<file path="src/rtl/modn_seq_ctrl.sv">
// modn_seq_ctrl
//   Sequencer for a mod-N counting datapath. A command on a valid/ready
//   handshake carries modulus N (cmd_mod, 0 encodes 2^W) and repeat count R
//   (cmd_reps, 0 runs until abort). The block counts 0..N-1 R times, pulses
//   tc on every wrap and pulses done for one cycle after the final wrap.
//
// Ports
//   clk        rising-edge clock
//   rst        synchronous active-high reset
//   cmd_valid  command present
//   cmd_ready  command can be accepted (IDLE and not in reset)
//   cmd_mod    modulus N, 0 means 2^W
//   cmd_reps   repeat count R, 0 means run until abort
//   abort      terminate a run in progress (only honoured in RUN)
//   count      current count value
//   tc         count is at N-1 while running
//   busy       run in progress
//   done       one-cycle pulse after the last wrap of a finite run

module modn_seq_ctrl #(
    parameter int W  = 3,
    parameter int RW = 4
) (
    input  logic          clk,
    input  logic          rst,
    input  logic          cmd_valid,
    output logic          cmd_ready,
    input  logic [W-1:0]  cmd_mod,
    input  logic [RW-1:0] cmd_reps,
    input  logic          abort,
    output logic [W-1:0]  count,
    output logic          tc,
    output logic          busy,
    output logic          done
);

    typedef enum logic [1:0] {
        IDLE,
        RUN,
        DONE
    } state_t;

    state_t        state, state_nx;
    logic [W-1:0]  count_nx;
    logic [W-1:0]  last, last_nx;
    logic [RW-1:0] reps, reps_nx;
    logic [RW-1:0] repcnt, repcnt_nx;
    logic          final_wrap;

    always_ff @(posedge clk) begin
        if (rst) begin
            state  <= IDLE;
            count  <= '0;
            last   <= '0;
            reps   <= '0;
            repcnt <= '0;
        end else begin
            state  <= state_nx;
            count  <= count_nx;
            last   <= last_nx;
            reps   <= reps_nx;
            repcnt <= repcnt_nx;
        end
    end

    always_comb begin
        cmd_ready  = (state == IDLE) && !rst;
        busy       = (state == RUN);
        done       = (state == DONE);
        tc         = busy && (count == last);
        // reps==0 never matches here, so a free run only ends on abort
        final_wrap = tc && (reps != '0) && (repcnt == reps - RW'(1));

        state_nx  = state;
        count_nx  = count;
        last_nx   = last;
        reps_nx   = reps;
        repcnt_nx = repcnt;

        unique case (state)
            IDLE: begin
                if (cmd_valid && cmd_ready) begin
                    state_nx  = RUN;
                    // W-bit wrap: cmd_mod==0 yields all-ones, i.e. N=2^W
                    last_nx   = cmd_mod - W'(1);
                    reps_nx   = cmd_reps;
                    repcnt_nx = '0;
                    count_nx  = '0;
                end
            end
            RUN: begin
                if (abort) begin
                    state_nx = IDLE;
                    count_nx = '0;
                end else if (tc) begin
                    count_nx  = '0;
                    repcnt_nx = repcnt + RW'(1);
                    if (final_wrap) begin
                        state_nx = DONE;
                    end
                end else begin
                    count_nx = count + W'(1);
                end
            end
            DONE: begin
                state_nx = IDLE;
                count_nx = '0;
            end
            default: begin
                state_nx = IDLE;
                count_nx = '0;
            end
        endcase
    end

endmodule
</file>
<file path="config.mk">
export PLATFORM = ihp-sg13g2
export DESIGN_NAME = modn_seq_ctrl
export DESIGN_NICKNAME = d
export VERILOG_FILES = /design/src/rtl/modn_seq_ctrl.sv
export SDC_FILE = /design/constraint.sdc
export NUM_CORES = 1
export LEC_CHECK = 0
export ABC_CLOCK_PERIOD_IN_PS = 1100
export CORE_AREA = 25 25 88 91
export CTS_CLUSTER_SIZE = 8
export DETAILED_ROUTE_END_ITERATION = 10
export DIE_AREA = 0 0 113 116
export DONT_BUFFER_PORTS = 1
export SLEW_MARGIN = 10
export SYNTH_ARGS = -nofsm -noshare
export SYNTH_HDL_FRONTEND = slang
export SYNTH_SLANG_ARGS = --single-unit
</file>
<file path="constraint.sdc">
create_clock -name clk -period 1.1 [get_ports clk]
set_input_delay 0.11 -clock clk [delete_from_list [all_inputs] [get_ports clk]]
set_output_delay 0.11 -clock clk [all_outputs]
set_load 0.1 [all_outputs]
</file>
; Word-level counts from Yosys, hierarchy flattened
; Index checks and enable logic that the tools add are counted.
[op_classes]
n_reduce_logical = 12
n_addsub = 4
eq_ne = 9
muxes = 13
[op_table]
columns = op, n
row1 = $mux W4, 3
row2 = $mux W3, 3
row3 = $mux W2, 4
row4 = $pmux W4 S2, 1
row5 = $pmux W3 S2, 1
row6 = $logic_and A1 B1 Y1, 5
row7 = $add A4 B1 Y4 const B, 1
row8 = $eq A4 B4 Y1, 1
row9 = $ne A2 B2 Y1 const B, 2
row10 = $pmux W2 S2, 1
row11 = $reduce_and A4 Y1, 1
row12 = $reduce_bool A4 Y1, 1
row13 = $sub A4 B1 Y4 const B, 1
row14 = $add A3 B1 Y3 const B, 1
row15 = $eq A3 B3 Y1, 1
row16 = $ne A3 B2 Y1 const B, 1
row17 = $ne A3 B3 Y1 const B, 1
row18 = $reduce_and A3 Y1, 1
row19 = $sub A3 B1 Y3 const B, 1
row20 = $eq A2 B1 Y1 const B, 1
row21 = $eq A2 B2 Y1 const B, 1
row22 = $logic_not A2 Y1, 1
row23 = $ne A2 B1 Y1 const B, 1
row24 = $reduce_and A2 Y1, 1
row25 = other kinds (2), 2
[totals]
reg_bits = 16
output_inout_bits = 7
input_bits = 11

; Longest topological paths before layout
; Gate-level depths: netlist of the first run.
[logic_depth]
depth_word = 8
mapped_depth = 6
ltp_nobuf = 6

; Worst setup path before layout of the first run
; Ideal clock, no wire load.
[synth_path]
path_kind = reg2reg
from = register state[0]
to = register reps[0]
setup_slack_ps = -753
synth_period_minus_slack_ps = 1853
required_ps = 982
arrival_ps = 1735
path_stages_with_launch = 5
path_cell_list = dfrbpq_1 nor3_1 nand2_1 buf_4 mux2_1
[synth_via]
elab_chain_cells = 4
[synth_lines]
columns = item, line
row1 = from (decl), 43  ; state_t state, state_nx;
row2 = from (signal assigned), 58  ; state <= state_nx;
row3 = $logic_not A2 Y1, 67  ; cmd_ready = (state == IDLE) && !rst;
row4 = $logic_and A1 B1 Y1, 67
row5 = net cmd_ready, 27  ; output logic cmd_ready,
row6 = $logic_and A1 B1 Y1, 82  ; if (cmd_valid && cmd_ready) begin
row7 = $reduce_and A2 Y1 (no source line), -
row8 = to (signal assigned), 61  ; reps <= reps_nx;
row9 = to (decl), 46  ; logic [RW-1:0] reps, reps_nx;
; The timed path passes the listed nets, and every way through them passes these cells.
; A chain may end at the register's enable or synchronous reset.

; Final worst setup path of the first run
[layout_path]
from = register last[2]
to = register repcnt[2]
[layout_via]
elab_chain_cells = 4
[layout_lines]
columns = item, line
row1 = from (decl), 45  ; logic [W-1:0] last, last_nx;
row2 = from (signal assigned), 60  ; last <= last_nx;
row3 = $eq A3 B3 Y1, 70  ; tc = busy && (count == last);
row4 = $logic_and A1 B1 Y1, 70
row5 = $ne A2 B2 Y1 (no source line), -
row6 = $reduce_and A4 Y1 (no source line), -
row7 = to (signal assigned), 62  ; repcnt <= repcnt_nx;
row8 = to (decl), 47  ; logic [RW-1:0] repcnt, repcnt_nx;
; No other way between the ends.

==> reports/results.tsv, run 1 <==
metric	value	unit
status	completed	
post-synth top area cell	dfrbpq_1	
hpwl dp	2.19	mm
final instance area	1980	um2
synthesized flop and latch total	16	
Port Buf Inserts	0	
final worst-path cycle share	94.0	%
drt total wl	2.77	mm
P&R area growth vs syn	19.9	%
GR Util All Layers	3.28	%
H-tree depth	2	
worst reg-to-reg setup slack	0.07	ns
Core Area	4010	um2
largest net degree at the start of global routing	12	
Root Driver	buf_2	
cell count after placement	119	
max-fanout violation count	0	
Crit Reg-Reg Startpoint	last[2]$_SDFFE_PP0P_	
vias in the first global route	710	
worst min-delay path startpoint	cmd_reps[0]	
critical path capture point type	flip-flop	
# IOs	18	
final layout net count	141	
Critical R2R Capture	repcnt[2]$_SDFFE_PP0P_	
top-area cell type share of the netlist area	47.6	%
Avg Inst Size Synth	17.0	um2
critical path class	flip-flop to flip-flop	
TritonCTS clock tree	done	
cts bufs inserted	5	
Final min period	1.03	ns
Core Util, Final	49.3	%
Yosys Warn Count	1	
Worst R2R Path Depth	7	
HP Class	primary input to flip-flop	
Routed Antenna Nets	0	
Endpoint, Worst Hold	reps[0]$_SDFFE_PP0P_	
global-route wire length before repair	4.46	mm
share of cells above drive strength 1	18.3	%
clk buf depth	2	
row cnt	17	
Max Cap Viol	0	
worst IR drop on VDD	0.00427	V
final setup vio count	0	
Synth area leaders	dfrbpq_1 (48%), mux2_1 (6.6%), xnor2_1 (6.2%)	
commonest non-fill, non-tap cell in the layout	tiehi	
vias per cell	5.48	
1st-pass router iterations	4	
DR WL/cell	21.1	um
multi-input logic area	822	um2
Clk pin slew, worst setup/hold paths	0.05	ns
die area	13100	um2
global route total overflow	0	
Final GP Congestion	0.491	
number of DRC markers in iteration 0	47	
starting density of the core	41.1	%
most frequent cells in the layout	tiehi (16), dfrbpq_1 (11), buf_1 (10)	
pre-CTS WS	0.0905	ns
Hold Violations, Final	0	
Die X	113	um
DP Area	1850	um2
DRC violations left	0	
Critical Path Start Type	flip-flop	
Netlist Area Pre-Place	1650	um2
CP Data Required Time	1.18	ns
signal arrival time at the worst endpoint	1.11	ns
Max Slew Vio Count	0	
fillers	238	
worst path setup slack after routing	0.0662	ns
register area	793	um2
post-synthesis sequential area ratio	47.6	%
post-synth cell types	26	
Lkg Pwr	135	nW
worst skew pair latency	0.19	ns
Max FO, Critical Path	7	
initial antenna violation count	0	
Clock Sinks	16	
Hold Path Stages	1	
Tap Cells	0	
Antenna Cells	0	
DIE HEIGHT	116	um
Pwr Density	638	nW/um2
via count	718	
f_max	967	MHz
Finished Layout Cells	131	
worst slew pin tran	0.451	ns
Syn Inst Count	97	
Slew HR	82.0	%
Max Clock Skew	0.00726	ns
sequential cells by signal (all words and copies together) (netlist names):
signal  count
state       2
count       3
reps        4
repcnt      4
last        3
worst max-delay path by stage:
stage / startpoint / endpoint / slack (ns) / cells past startpoint
2_1_floorplan: state[1]$_SDFFE_PP0P_ / reps[0]$_SDFFE_PP0P_ / -0.16 / 4
4_1_cts: last[2]$_SDFFE_PP0P_ / tc / 0.05 / 5
3_3_place_gp: count[0]$_SDFFE_PP0P_ / repcnt[0]$_SDFFE_PP0P_ / 0.10 / 6
6_report: last[2]$_SDFFE_PP0P_ / repcnt[2]$_SDFFE_PP0P_ / 0.07 / 7
3_5_place_dp: count[0]$_SDFFE_PP0P_ / repcnt[0]$_SDFFE_PP0P_ / 0.09 / 6
5_1_grt: last[1]$_SDFFE_PP0P_ / repcnt[3]$_SDFFE_PP0P_ / -0.002 / 7
power by group:
group,internal (mW),switching (mW),total [mW]
Sequential,0.817,0.0179,0.835
Combinational,0.0744,0.0985,0.173
Clock,0.120,0.132,0.252
Total,1.01,0.248,1.26
worst max-delay path, cell delays in order (launching register included):
cell and delay (ns):
dfrbpq_2 0.20, xnor2_1 0.09, nand3_1 0.12, buf_8 0.11, buf_1 0.09, nor3_2 0.10
xor2_1 0.12, and2_1 0.09
final cells by class:
type | count | area share [%]
multi-input combinational | 73 | 41.6
timing repair buffer | 14 | 7.62
inverter | 4 | 1.38
sequential | 16 | 40.1
tie | 16 | 5.88
clock buffer | 8 | 3.40
synth_stat cells, drive strengths merged:
library cell and n:
nor3 7, nor2 9, nand2b 1, xor2 5, and2 6, nor4 2, nand2 7, nor2b 5
o21ai 5, mux2 6, nand3b 3, tiehi 1, a221oi 1, xnor2 7, a22oi 1, dfrbpq 16
a21o 1, buf 3, and3 1, nand3 2, inv 4, a21oi 4
kinds of logic after synthesis:
family / synth area share (%)
other: 0.441
buffers and inverters: 3.30
multiplexers: 6.61
XOR/XNOR: 10.6
AND/OR/NAND/NOR: 24.2
AO/OA/AOI/OAI: 7.27
flip-flops: 47.6
stage by stage:
stage	power, mW	hold slack [ns]	setup TNS [ns]
global placement	0.997	0.175	0
CTS	1.25	0.0289	0
detailed placement	1.00	0.182	0
finish	1.26	0.0422	0
floorplan	0.971	0.233	-1.38
global route	1.32	0.0109	-0.00206
what timing repair did:
item | in CTS | in global routing
endpoints found under the hold margin | 2 | 0
endpoints found under the setup margin | 0 | 1
resized for setup | 0 | 3
hold buffers | 1 | 0
setup buffers | 0 | 3
routing by layer:
metal / track usage (%) / wire [um]
Metal5: 0 / 0
Metal4: 0 / 44
Metal3: 5.10 / 1190
Metal2: 8.33 / 1540
(Power assumes the default switching activity.)
==> run 2: changes to the inputs <==
ABC_CLOCK_PERIOD_IN_PS = 1300   (was 1100)
clock period = 1.3 ns   (was 1.1 ns; I/O delays follow)
==> reports/results.tsv, run 2 (synthesis results as in run 1) <==
metric	value	unit
grt Metal3 use	5.07	%
Core Area	4010	um2
initial antenna violation count	0	
pre-CTS WS	0.206	ns
worst skew pair latency	0.19	ns
row cnt	17	
Max Clock Skew	0.00608	ns
leading registers by flop count	repcnt: 4 flops, reps: 4 flops	
share of cells above drive strength 1	14.1	%
Metal3 Wirelength	1.18	mm
vias per cell	5.23	
largest net degree at the start of global routing	13	
RSZ-0062 raised after global routing	false	
Die X	113	um
drt total wl	2.85	mm
Root Driver	buf_2	
Setup Fix Bufs, Post-CTS	0	
Port Buf Inserts	0	
global-route wire length before repair	4.69	mm
status	completed	
worst slew pin tran	0.479	ns
most crowded layer after global routing	Metal2	
Max FO, Critical Path	5	
CP Data Required Time	1.37	ns
number of DRC markers in iteration 0	34	
Clock Sinks	16	
Pwr Density	545	nW/um2
Max Cap Viol	0	
f_max	914	MHz
setup TNS	0	ns
Hold Violations, Final	0	
worst path setup slack after routing	0.206	ns
register area	789	um2
# IOs	18	
via count	669	
HP Class	primary input to flip-flop	
Final GP Congestion	0.491	
Metal4 usage	0	%
WL Metal4	16	um
Clk pin slew, worst setup/hold paths	0.06	ns
Metal2 Wirelength	1.66	mm
fillers	253	
P&R area growth vs syn	17.2	%
critical path class	flip-flop to flip-flop	
Max Slew Vio Count	0	
1st-pass router iterations	4	
Lkg Pwr	135	nW
Final min period	1.09	ns
vias in the first global route	712	
die area	13100	um2
global route total overflow	0	
DRC violations left	0	
clk buf depth	2	
signal arrival time at the worst endpoint	1.16	ns
commonest non-fill, non-tap cell in the layout	tiehi	
TritonCTS clock tree	done	
final layout net count	138	
hpwl dp	2.29	mm
DIE HEIGHT	116	um
critical path capture point type	flip-flop	
DR WL/cell	22.3	um
GR Util All Layers	3.38	%
final worst-path cycle share	84.2	%
grt Metal2 use	8.83	%
Tap Cells	0	
starting density of the core	41.1	%
most frequent cells in the layout	tiehi (16), dfrbpq_1 (13), buf_1 (9)	
final setup vio count	0	
multi-input logic area	816	um2
worst IR drop on VDD	0.00237	V
Antenna Cells	0	
H-tree depth	2	
Critical Path Start Type	flip-flop	
max-fanout violation count	0	
cts bufs inserted	5	
Slew HR	80.9	%
Routed Antenna Nets	0	
==> run 2: cell types whose count changed in the layout (fill, tap and decap cells not counted), sizes merged <==
cell         previous run  this run
dlygate4sd3             1         2
buf                    21        17
==> run 2: through the flow <==
step,instance area (um2),instances,total power [mW],hold WS (ns),util (%)
CTS,1910,127,1.05,0.00122,47.7
finish,1930,128,1.05,0.0684,48.1
global placement,1830,118,0.839,0.196,45.7
floorplan,1780,112,0.820,0.253,-
global route,1930,128,1.10,0.0441,48.1
detailed placement,1830,118,0.842,0.197,45.7
==> run 2: path summary, 6_finish.rpt <==
path	from	to	slack [ns]	cells past startpoint
worst min-delay path	cmd_reps[1]	reps[1]$_SDFFE_PP0P_	0.07	1
worst min register to register	last[2]$_SDFFE_PP0P_	last[2]$_SDFFE_PP0P_	0.32	2
worst max-delay path	count[0]$_SDFFE_PP0P_	count[2]$_SDFFE_PP0P_	0.21	4
worst max register to register	count[0]$_SDFFE_PP0P_	count[2]$_SDFFE_PP0P_	0.21	4
==> run 2: repair_timing <==
action	CTS	global route
endpoints found under the setup margin	0	0
endpoints found under the hold margin	1	1
hold buffers	1	1
gates resized for setup	0	0
==> run 2: final cells by class <==
cell class                      instances  share of cell area [%]
Multi-Input combinational cell         73                    42.3
Sequential cell                        16                    40.9
Timing Repair Buffer                   11                    6.11
Tie cell                               16                    6.02
Clock buffer                            8                    3.48
Inverter                                4                    1.22
==> run 2: routing by layer <==
layer   vias to the layer above  share of wire, %
Metal4                        0              0.56
Metal1                      382                 -
Metal3                        2                41
Metal2                      285                58
Metal5                        -                 0
==> run 2: worst max-delay path, cell delays in order (launching register included) <==
cell,delay [ns]
dfrbpq_2,0.20
buf_1,0.38
nand3_1,0.20
xor2_1,0.14
nor2_1,0.07
==> run 2: power by group <==
part           switching (mW)  internal, mW  total (mW)
Sequential             0.0154         0.690       0.706
Combinational          0.0798        0.0504       0.130
Clock                   0.114         0.102       0.216
Total                   0.209         0.842        1.05
==> run 3: changes to the inputs <==
ABC_CLOCK_PERIOD_IN_PS = 1000   (was 1300)
clock period = 1 ns   (was 1.3 ns; I/O delays follow)
==> reports/results.tsv, run 3 (synthesis results as in run 1) <==
metric	value	unit
status	finished with violations	
failing checks	setup timing	
Critical R2R Capture	repcnt[3]$_SDFFE_PP0P_	
TritonCTS clock tree	done	
Worst path slowest cell	dfrbpq_1	
row cnt	17	
Slew HR	81.9	%
fillers	240	
Critical Path Start Type	flip-flop	
global-route wire length before repair	4.60	mm
cell family with most CP delay	simple AND/OR/NAND/NOR gates	
Hold WS	0.0338	ns
via count	695	
pre-CTS WS	-0.0189	ns
crit path buf inv count	2	
final setup vio count	2	
leading registers by flop count	repcnt: 4 flops, reps: 4 flops	
critical path capture point type	output port	
Hold Violations, Final	0	
H-tree depth	2	
most frequent cells in the layout	tiehi (16), buf_2 (12), buf_1 (11)	
signal arrival time at the worst endpoint	0.93	ns
starting density of the core	41.1	%
Final min period	1.03	ns
Crit. Startpoint	last[2]$_SDFFE_PP0P_	
clk buf depth	2	
Port Buf Inserts	0	
CP Data Required Time	0.90	ns
global route total overflow	0	
Lkg Pwr	130	nW
GR Util All Layers	3.39	%
Worst R2R Path Depth	6	
Routed Antenna Nets	0	
worst slew pin tran	0.455	ns
1st-pass router iterations	4	
critical path class	flip-flop to output port	
vias per cell	5.11	
final worst-path cycle share	103	%
Antenna Cells	0	
RSZ-0062 raised after global routing	true	
share of cells above drive strength 1	25.7	%
Die X	113	um
worst skew pair latency	0.19	ns
largest net degree at the start of global routing	12	
Clock Sinks	16	
CP Cell Sequence	xnor2_1 -> nand3_1 -> buf_1 -> nor2_2 -> buf_8	
Final GP Congestion	0.480	
Root Driver	buf_2	
# IOs	18	
hpwl dp	2.30	mm
WL Metal4	21	um
DIE HEIGHT	116	um
Max FO, Critical Path	4	
DR WL/cell	21.8	um
drt total wl	2.96	mm
cts bufs inserted	5	
Endpoint, Worst Hold	reps[2]$_SDFFE_PP0P_	
Hold Path Stages	1	
number of DRC markers in iteration 0	54	
initial antenna violation count	0	
f_max	968	MHz
biggest cell delay along the critical path	0.20	ns
Core Area	4010	um2
Tap Cells	0	
P&R area growth vs syn	24.4	%
worst IR drop on VDD	0.00837	V
Max Slew Vio Count	0	
Clk pin slew, worst setup/hold paths	0.06	ns
Max Cap Viol	0	
final layout net count	147	
Max Clock Skew	0.0114	ns
Metal2 Wirelength	1.72	mm
Metal3 Wirelength	1.22	mm
DRC violations left	0	
worst min-delay path startpoint	cmd_reps[2]	
commonest non-fill, non-tap cell in the layout	tiehi	
worst path setup slack after routing	-0.0334	ns
max-fanout violation count	0	
Crit Reg-Reg Startpoint	last[2]$_SDFFE_PP0P_	
die area	13100	um2
worst reg-to-reg setup slack	0	ns
Pwr Density	676	nW/um2
HP Class	primary input to flip-flop	
vias in the first global route	751	
-- run 3: cell types whose count changed in the layout (fill, tap and decap cells not counted), moves of 2 or more --
| cell | before | now |
|---|---|---|
| buf_1 | 9 | 11 |
| buf_2 | 7 | 12 |
| buf_4 | 0 | 2 |
| dfrbpq_1 | 13 | 8 |
| dfrbpq_2 | 3 | 8 |
| nor3_1 | 4 | 2 |
| nor3_2 | 3 | 5 |
-- run 3: metal layers --
metal	share of wire, %	global-route usage, %
Metal3	41	5.15
Metal5	0	0
Metal4	0.71	0
Metal2	58	8.76
-- run 3: worst register-to-register path, stage by stage, from the launching register on --
cell and delay [ns]:
dfrbpq_1 0.20, xnor2_1 0.09, nand3_1 0.17, buf_2 0.14, nor3_2 0.10, xor2_1 0.11
and2_1 0.09
-- run 3: how the worst max path moves through the flow --
stage / to / slack [ns] / depth (start not counted)
after floorplan: reps[0]$_SDFFE_PP0P_ / -0.26 / 4
after global placement: repcnt[1]$_SDFFE_PP0P_ / 0.008 / 6
after detailed placement: repcnt[3]$_SDFFE_PP0P_ / -0.02 / 6
after CTS: tc / -0.05 / 5
after global routing: tc / -0.12 / 5
final: tc / -0.03 / 5
-- run 3: layout make-up --
class                      count  area, um2  share of cell area (%)
clock buffer                   7       59.9                    2.92
inverter                       4       27.2                    1.33
multi-input combinational     73        851                    41.5
sequential                    16        798                    38.9
tie                           16        116                    5.66
timing repair buffer          20        198                    9.65
-- run 3: power breakdown --
| part | internal (mW) | switching, mW |
|---|---|---|
| Clock | 0.121 | 0.148 |
| Sequential | 0.900 | 0.0174 |
| Combinational | 0.0805 | 0.118 |
| Total | 1.10 | 0.284 |
-- run 3: stage by stage --
stage | std cells | setup TNS (ns) | instance area (um2) | power, mW | utilization, %
after CTS | 135 | -0.0957 | 2010 | 1.39 | 50.1
after global routing | 136 | -0.356 | 2050 | 1.44 | 51.1
after detailed placement | 125 | -0.0216 | 1920 | 1.12 | 47.8
after floorplan | 112 | -2.84 | 1800 | 1.07 | -
final | 136 | -0.0367 | 2050 | 1.39 | 51.1
after global placement | 125 | 0 | 1920 | 1.11 | 47.8
-- run 3: repair_timing --
| action | CTS | global route |
|---|---|---|
| setup buffers | 2 | 1 |
| hold buffers | 1 | 0 |
| endpoints found under the setup margin | 4 | 8 |
| pin swaps | 2 | 5 |
| hold endpoints to repair | 2 | 0 |
| resized for setup | 1 | 7 |
